### src/rtl/sprite_pixel_gen.sv
// Per-sprite pixel source: maps DrawX/DrawY into a synchronous frame ROM,
// keys out transparent texels and steps a walk-animation frame counter.
`timescale 1ns/1ps
module sprite_pixel_gen #(
    parameter int          SPR_W      = 16,
    parameter int          SPR_H      = 32,
    parameter int          NUM_FRAMES = 4,
    parameter int          ANIM_DIV   = 6,
    parameter int          ADDR_W     = 11,
    parameter logic [23:0] TRANSP     = 24'hFF00FF,
    localparam int         FW = (NUM_FRAMES > 1) ? $clog2(NUM_FRAMES) : 1,
    localparam int         DW = (ANIM_DIV > 1) ? $clog2(ANIM_DIV) : 1
) (
    input  logic              Clk,
    input  logic              Reset,
    input  logic              frame_start,
    input  logic [9:0]        DrawX,
    input  logic [9:0]        DrawY,
    input  logic [9:0]        pos_x,
    input  logic [9:0]        pos_y,
    input  logic              flip,
    input  logic              anim_en,
    input  logic              visible,
    output logic [ADDR_W-1:0] rom_addr,
    input  logic [23:0]       rom_data,
    output logic              sprite_on,
    output logic [23:0]       pic_out,
    output logic [FW-1:0]     anim_frame
);

    logic [9:0]        px, py;
    logic              flip_l, vis_l;
    logic [DW-1:0]     div_q;
    logic [FW-1:0]     frame_q;
    logic              v1, v2;
    logic              in_box;
    logic              hit;
    logic [9:0]        dx, dy;
    logic [ADDR_W-1:0] col;
    logic [ADDR_W-1:0] addr_d;

    // Shadow registers and animation step only move at frame_start.
    always_ff @(posedge Clk) begin
        if (Reset) begin
            px      <= '0;
            py      <= '0;
            flip_l  <= 1'b0;
            vis_l   <= 1'b0;
            div_q   <= '0;
            frame_q <= '0;
        end else if (frame_start) begin
            px     <= pos_x;
            py     <= pos_y;
            flip_l <= flip;
            vis_l  <= visible;
            if (!anim_en) begin
                div_q   <= '0;
                frame_q <= '0;
            end else if (div_q == DW'(ANIM_DIV - 1)) begin
                div_q   <= '0;
                frame_q <= (frame_q == FW'(NUM_FRAMES - 1)) ? '0
                                                            : frame_q + FW'(1);
            end else begin
                div_q <= div_q + DW'(1);
            end
        end
    end

    // 11-bit compares so a sprite near the right/bottom edge never wraps.
    always_comb begin
        in_box = ({1'b0, DrawX} >= {1'b0, px}) &&
                 ({1'b0, DrawX} <  {1'b0, px} + 11'(SPR_W)) &&
                 ({1'b0, DrawY} >= {1'b0, py}) &&
                 ({1'b0, DrawY} <  {1'b0, py} + 11'(SPR_H));
        dx     = DrawX - px;
        dy     = DrawY - py;
        col    = flip_l ? ADDR_W'(SPR_W - 1) - ADDR_W'(dx) : ADDR_W'(dx);
        addr_d = ADDR_W'(frame_q) * ADDR_W'(SPR_W * SPR_H) +
                 ADDR_W'(dy) * ADDR_W'(SPR_W) + col;
        hit    = v2 && (rom_data != TRANSP);
    end

    always_ff @(posedge Clk) begin
        if (Reset) begin
            rom_addr  <= '0;
            v1        <= 1'b0;
            v2        <= 1'b0;
            sprite_on <= 1'b0;
            pic_out   <= '0;
        end else begin
            rom_addr  <= in_box ? addr_d : '0;
            v1        <= in_box & vis_l;
            v2        <= v1;
            sprite_on <= hit;
            pic_out   <= hit ? rom_data : '0;
        end
    end

    assign anim_frame = frame_q;

endmodule

### config.mk
export PLATFORM = asap7
export DESIGN_NAME = sprite_pixel_gen
export DESIGN_NICKNAME = d
export VERILOG_FILES = /design/src/rtl/sprite_pixel_gen.sv
export SDC_FILE = /design/constraint.sdc
export NUM_CORES = 1
export LEC_CHECK = 0
export BUFFER_PORTS_ARGS = -buffer_cell BUFx2_ASAP7_75t_R
export CORE_MARGIN = 1
export CORE_UTILIZATION = 25
export CORNER = TC
export DETAILED_ROUTE_END_ITERATION = 8
export MAX_ROUTING_LAYER = M5
export SETUP_SLACK_MARGIN = 30.0
export SLEW_MARGIN = 30
export SYNTH_ARGS = -nofsm -noshare
export SYNTH_HDL_FRONTEND = slang
export SYNTH_SLANG_ARGS = --single-unit
### constraint.sdc
# times in ps, capacitances in fF
create_clock -name Clk -period 1050 [get_ports Clk]
set_clock_uncertainty 15 [all_clocks]
set_input_delay 210 -clock Clk [delete_from_list [all_inputs] [get_ports Clk]]
set_output_delay 210 -clock Clk [all_outputs]
set_load 10 [all_outputs]
==> metrics.md, run 1 <==
| Metric | Value |
|---|---|
| # diodes | `0` |
| Post-synthesis compound-gate area fraction | `0.1855` |
| Most numerous cell in the Yosys netlist | `INVx1` |
| Cell Rows | `56` |
| Initial drt markers | `68` |
| Clock Sinks | `65` |
| Path depth of the worst reg2reg path | `19` |
| Worst-path clk slew | `24 ps` |
| Worst slew pin tran | `192.2 ps` |
| Core region area | `230.2 µm²` |
| Die ar. | `about 300 µm²` |
| First-pass GRT wire length | `1868 µm` |
| Launching point of the worst reg2reg path | `px[0]$_SDFFE_PP0P_` |
| Share of flip-flops with an asynchronous set or reset | `0` |
| CP Data Required Time | `1085 ps` |
| M3 Wirelength | `520 µm` |
| CTS tree | `built` |
| Die W | `between 15 and 20 µm` |
| Hold_buf cts | `0` |
| Min-Delay Endpoint | `v2$_SDFF_PP0_` |
| Final HPWL DP | `978.9 µm` |
| Worst EP arrival | `824 ps` |
| Routed WL | `1175 µm` |
| Xor/xnor cell area share of the yosys netlist | `0.1134` |
| Layout cell share with drive strength beyond 1 | `0.5170` |
| Distinct cells, synth | `38` |
| MaxCap Viol Count | `0` |
| Largest net degree at the start of global routing | `47` |
| Hold depth | `1` |
| Number of iterations in the first detailed-routing pass | `4` |
| Largest cells by area after synthesis | `DFFHQNx1 (33%), XNOR2x2 (7.2%), AND2x2 (6.6%), OA211x2 (6.2%), INVx1 (5.6%)` |
| Placed cells | `655` |
| Hold Path Origin | `v1$_SDFF_PP0_` |
| RSZ-0062 raised after global routing | `no` |
| Starting Density | `0.2530` |
| YS warnings | `1` |
| Hold Crit Class | `flip-flop to flip-flop` |
| GR Util All Layers | `0.06397` |
| Area Overhead vs Synth | `21.25%` |
| Largest area contributor in the netlist | `DFFHQNx1` |
| Worst vdd ir | `1.088 mV` |
| Final ANT Viol Nets | `0` |
| GRT overflow | `0` |
| Final min period | `~800 ps` |
| Synth Register Bits | `65` |
| PortBufs | `107` |
| Mean Syn Cell Area | `0.1280 µm²` |
| DRC | `0` |
| Post-synthesis simple-gate area fraction | `0.2150` |
| Post-synthesis adder-cell area fraction | `0.07559` |
| Max Slew Vio Count | `0` |
| CTS max path bufs | `2` |
| Top Ports | `~110` |
| Status | `complete, no violations` |
| Final Hold Viols | `0` |
| Highest cell delay on the worst timing path | `roughly 70 ps` |
| Post-synth top flop | `DFFHQNx1` |
| Worst Path Class, Setup | `primary input to flip-flop` |
| Crit end category | `flip-flop` |
| Critical path peak fanout | `4` |
| Vias per cell | `5.869` |
| Layout Nets | `634` |
| DRT M2 WL | `roughly 480 µm` |
| # setup viols final | `0` |
| Setup crit start | `DrawX[0]` |
| Slew headroom | `0.3994` |
| FF-to-FF End | `rom_addr[10]$_SDFF_PP0_` |
| Post-route clock period utilization | `0.7510` |
| Skew-Pair Late Insertion Delay | `64 ps` |
| Post-synth top area share | `0.3254` |
| CTS H-Tree Depth | `3` |
| Leakage power | `just under 0.06 µW` |
| Cts bufs inserted | `9` |
| DR vias | `3938` |
| Standard cell with the maximum stage delay on the critical path | `FAx1` |
| Post-Synthesis Cells | `455` |
| Pwr Density | `3282 nW/µm²` |
| Routed len/inst | `1.751 µm` |
| Max Fclk | `between 1000 and 1500 MHz` |
| Gpl congestion | `around 0.57` |
| Net Count, Synth | `535` |
| Register-to-register setup slack | `345 ps` |
| Post-Syn Area | `58.25 µm²` |
| CP Launch Type | `primary input` |
| Largest family of logic cells by synthesized area | `simple AND/OR/NAND/NOR gates` |
| Synth cell count leaders | `INVx1 (74), DFFHQNx1 (65), AND2x2 (44)` |
| Layout Cells excl Fill | `671` |
| PostCTS Resize Cnt | `0` |
| Seq/Total Area, Yosys | `0.3254` |
| M4 wire length | `around 75 µm` |
| # Post-CTS Setup Buffers | `0` |
| Clk root buf | `BUFx4` |
| Setup TNS | `0 ps` |
| Die height | `17.26 µm` |
| Crit-path cells | `BUFx2 -> OR2x2 -> FAx1 -> MAJx2 -> NAND2x1 -> OA21x2 -> FAx1 -> INVx1 -> OA21x2 -> AO21x1 -> OA211x2 -> AO21x1 -> XOR2x2 -> FAx1 -> XNOR2x2 -> XNOR2x2 -> XNOR2x2 -> XOR2x2 -> AO31x2 -> AND3x2` |
| Number of global-route vias before repair | `3862` |
final cells by class:
class | count | area (µm²)
fillers | 1092 | 159.6
multi-input cells | 294 | 34.34
flip-flops and latches | 65 | 18.95
repair buffers | 110 | 8.179
well taps | 112 | 3.266
inverters | 74 | 3.251
clock buffers | 12 | 1.997
clock inverters | 4 | 0.6415
layer usage:
layer | global-route usage | part of all wire | vias up
M1 | - | - | 1671
M2 | 0.1065 | 0.41 | 2013
M3 | 0.09090 | 0.44 | 165
M4 | 0.01719 | 0.064 | 89
M5 | 0.02816 | 0.083 | 0
M6 | - | 0 | 0
M7 | - | 0 | -
where the power goes:
part           switching [µW]  internal [µW]  leakage [µW]
Combinational            36.1           44.1        0.0419
Sequential               4.07           75.3        0.0144
Clock                    31.3           40.8       0.00335
Total                    71.5            160        0.0597
sequential cells by signal, indices dropped and copies added, names as in the netlist, 2 cells and up:
| name | count |
|---|---|
| div_q | 3 |
| anim_frame | 2 |
| pic_out | 24 |
| rom_addr | 11 |
| px | 10 |
| py | 10 |
critical path: cells and delay by family:
kind	cells	cell delay [ps]
AO/OA/AOI/OAI	6	170
XOR/XNOR	5	173
adder cells (fa/ha/maj)	4	161
buffers and inverters	2	45
AND/OR/NAND/NOR	3	61
cells by family after synthesis:
kind of cell / Yosys count
xor gates and xnor gates: 41
buffers and inverters: 96
and+or+nand+nor: 137
adders and majority gates: 28
DFF: 65
AOI/OAI and AO/OA: 88
worst max-delay path by stage:
stage,endpoint
finish,rom_addr[10]$_SDFF_PP0_
global route,rom_addr[10]$_SDFF_PP0_
CTS,rom_addr[10]$_SDFF_PP0_
detailed placement,rom_addr[10]$_SDFF_PP0_
global placement,rom_addr[10]$_SDFF_PP0_
floorplan,rom_addr[10]$_SDFF_PP0_
through the flow:
step / hold WS, ps / util / instance area, µm² / power (µW) / setup WS, ps
floorplan: 32.69 / - / 58.25 / 152.1 / 223.5
global placement: 34.90 / 0.2940 / 67.69 / 162.8 / 195.5
detailed placement: 34.44 / 0.2953 / 67.99 / 163.2 / 189.0
CTS: 30.96 / 0.3067 / 70.63 / 234.1 / 263.0
global route: 32.68 / 0.3067 / 70.63 / 240.5 / 247.1
finish: 30.99 / 0.3067 / 70.63 / 231.8 / 261.5
layout by cell type, fill, tap and decap left out, types with 3 or more instances in the layout:
cell type / n
OAI21x1: 4
DFFHQNx1: 65
AO21x1: 16
AND4x1: 6
NAND2x1: 32
AND5x1: 3
OR2x2: 10
AND3x1: 7
AOI211x1: 8
OA211x2: 31
INVx1: 73
XOR2x2: 13
XNOR2x2: 26
BUFx2: 107
FAx1: 10
NOR2x1: 11
BUFx4: 9
OAI22x1: 4
MAJx2: 18
AND2x2: 44
OR3x1: 12
AOI21x1: 4
OR4x1: 6
OA21x2: 12
Power figures use the tool's default switching activity.
==> inputs of run 2 (changes only) <==
Clock period 1050 ps to 750 ps, I/O delays scaled along.
==> metrics.md, run 2 (synthesis results as in run 1) <==
| Metric | Value |
|---|---|
| Leakage power | `0.06022 µW` |
| Largest register FFs | `24` |
| Number of iterations in the first detailed-routing pass | `3` |
| Cts bufs inserted | `9` |
| Clock Sinks | `between 60 and 70` |
| Setup TNS | `0 ps` |
| CTS H-Tree Depth | `3` |
| Die height | `17.26 µm` |
| Pwr Density | `4438 nW/µm²` |
| Fin util | `0.3095` |
| Min-Delay Endpoint | `v2$_SDFF_PP0_` |
| Top Ports | `108` |
| Hold Path Origin | `v1$_SDFF_PP0_` |
| Hold_buf cts | `0` |
| Initial drt markers | `91` |
| Starting Density | `0.2530` |
| Cell Rows | `56` |
| Standard cell with the maximum stage delay on the critical path | `OA211x2` |
| Vias per cell | `5.794` |
| RSZ-0062 raised after global routing | `no` |
| CTS tree | `built` |
| Sequential group share of total power | `0.349` |
| Critical path peak fanout | `3` |
| Layout Nets | `between 600 and 700` |
| Final Hold Viols | `0` |
| Routed WL | `1193 µm` |
| DR vias | `between 3000 and 4000` |
| PostCTS Resize Cnt | `0` |
| GRT overflow | `0` |
| Reg with most FFs | `pic_out` |
| Largest net degree at the start of global routing | `47` |
| Die W | `approximately 17 µm` |
| Max Fclk | `1464 MHz` |
| # Post-CTS Setup Buffers | `0` |
| Largest delay share family, worst path | `XOR/XNOR gates` |
| Post-route clock period utilization | `0.9105` |
| Dpl cell area | `between 60 and 70 µm²` |
| Path depth of the worst reg2reg path | `20` |
| Routed len/inst | `1.747 µm` |
| Worst vdd ir | `0.9829 mV` |
| Clk root buf | `BUFx4` |
| Net Sw Frac | `0.3195` |
| Status | `complete, no violations` |
| Slew headroom | `0.3918` |
| Crit-path cells | `BUFx2 -> OR2x2 -> FAx1 -> MAJx2 -> NAND2x1 -> OA21x2 -> FAx1 -> BUFx3 -> AO21x1 -> AOI211x1 -> AO21x1 -> OA211x2 -> AO21x1 -> XOR2x2 -> FAx1 -> XNOR2x2 -> XNOR2x2 -> XNOR2x2 -> XOR2x2 -> AO31x2 -> AND3x2` |
| CP Data Required Time | `786 ps` |
| Skew-Pair Late Insertion Delay | `65 ps` |
| Hold depth | `1` |
| GR Util All Layers | `0.06378` |
| Highest cell delay on the worst timing path | `43 ps` |
| CP Launch Type | `primary input` |
| Final HPWL DP | `about 990 µm` |
| Final min period | `682.8 ps` |
| FF-to-FF End | `rom_addr[10]$_SDFF_PP0_` |
| CTS max path bufs | `2` |
| Die ar. | `298.0 µm²` |
| Largest registers | `pic_out: 24 flops, rom_addr: 11 flops` |
| Commonest non-fill, non-tap cells in the layout | `BUFx2 (107), INVx1 (73), DFFHQNx1 (65)` |
| DRC | `0` |
| Comb power frac | `0.372` |
| Layout cell share with drive strength beyond 1 | `0.5271` |
| Fin area | `71.25 µm²` |
| Number of global-route vias before repair | `3825` |
| Area Overhead vs Synth | `22.33%` |
| Hold Crit Class | `flip-flop to flip-flop` |
| Final ANT Viol Nets | `0` |
| # diodes | `0` |
| Core region area | `230.2 µm²` |
| Internal power | `around 220 µW` |
| Clock power share | `0.279` |
| Max Slew Vio Count | `0` |
| Worst Path Class, Setup | `primary input to flip-flop` |
| Launching point of the worst reg2reg path | `px[0]$_SDFFE_PP0P_` |
| CP Buf/Inv Count | `2` |
| Worst EP arrival | `719 ps` |
| Crit end category | `flip-flop` |
| Commonest non-fill, non-tap cell in the layout | `BUFx2` |
| Register-to-register setup slack | `84 ps` |
| Psw | `101.0 µW` |
| PortBufs | `around 110` |
| Gpl congestion | `just under 0.6` |
| First-pass GRT wire length | `between 1500 and 2000 µm` |
| MaxCap Viol Count | `0` |
| Worst-path clk slew | `25 ps` |
| # setup viols final | `0` |
| Worst slew pin tran | `194.6 ps` |
run 2: metrics by stage:
stage	hold slack, ps	power [µW]	cells	setup slack, ps
after CTS	31.20	319.3	683	67.24
after detailed placement	34.97	232.8	667	-5.979
after global placement	34.36	232.3	665	-4.119
after floorplan	32.69	212.8	455	-13.72
final	31.02	316.2	683	67.16
after global routing	31.67	327.9	683	50.22
run 2: how the worst max path moves through the flow:
stage	slack [ps]	depth (start not counted)	start	to
floorplan	-14	17	DrawX[0]	rom_addr[10]$_SDFF_PP0_
global placement	-4	21	DrawX[0]	rom_addr[10]$_SDFF_PP0_
detailed placement	-6	23	DrawX[0]	rom_addr[10]$_SDFF_PP0_
CTS	67	23	DrawX[0]	rom_addr[10]$_SDFF_PP0_
global route	50	23	DrawX[0]	rom_addr[10]$_SDFF_PP0_
finish	67	21	DrawX[0]	rom_addr[10]$_SDFF_PP0_
run 2: cell type report:
class	count	area, µm²
Clock buffer	11	1.560
Clock inverter	5	0.7144
Fill cell	1129	159.0
Inverter	74	3.251
Multi-Input combinational cell	294	34.34
Sequential cell	65	18.95
Tap cell	112	3.266
Timing Repair Buffer	122	9.171
run 2: power groups by stage:
| stage | combinational, µW | sequential [µW] | clock (µW) |
|---|---|---|---|
| 6_report | 118 | 110 | 88.2 |
| 5_1_grt | 123 | 111 | 93.8 |
| 4_1_cts | 118 | 111 | 90.6 |
| 3_5_place_dp | 118 | 115 | 0 |
| 3_3_place_gp | 117 | 115 | 0 |
| 2_1_floorplan | 100 | 112 | 0 |
run 2: metal layers:
layer / track usage / routed length (µm)
M5: 0.02587 / 88
M3: 0.09280 / 538
M6: - / 0
M4: 0.02045 / 84
M7: - / 0
M2: 0.1024 / 480
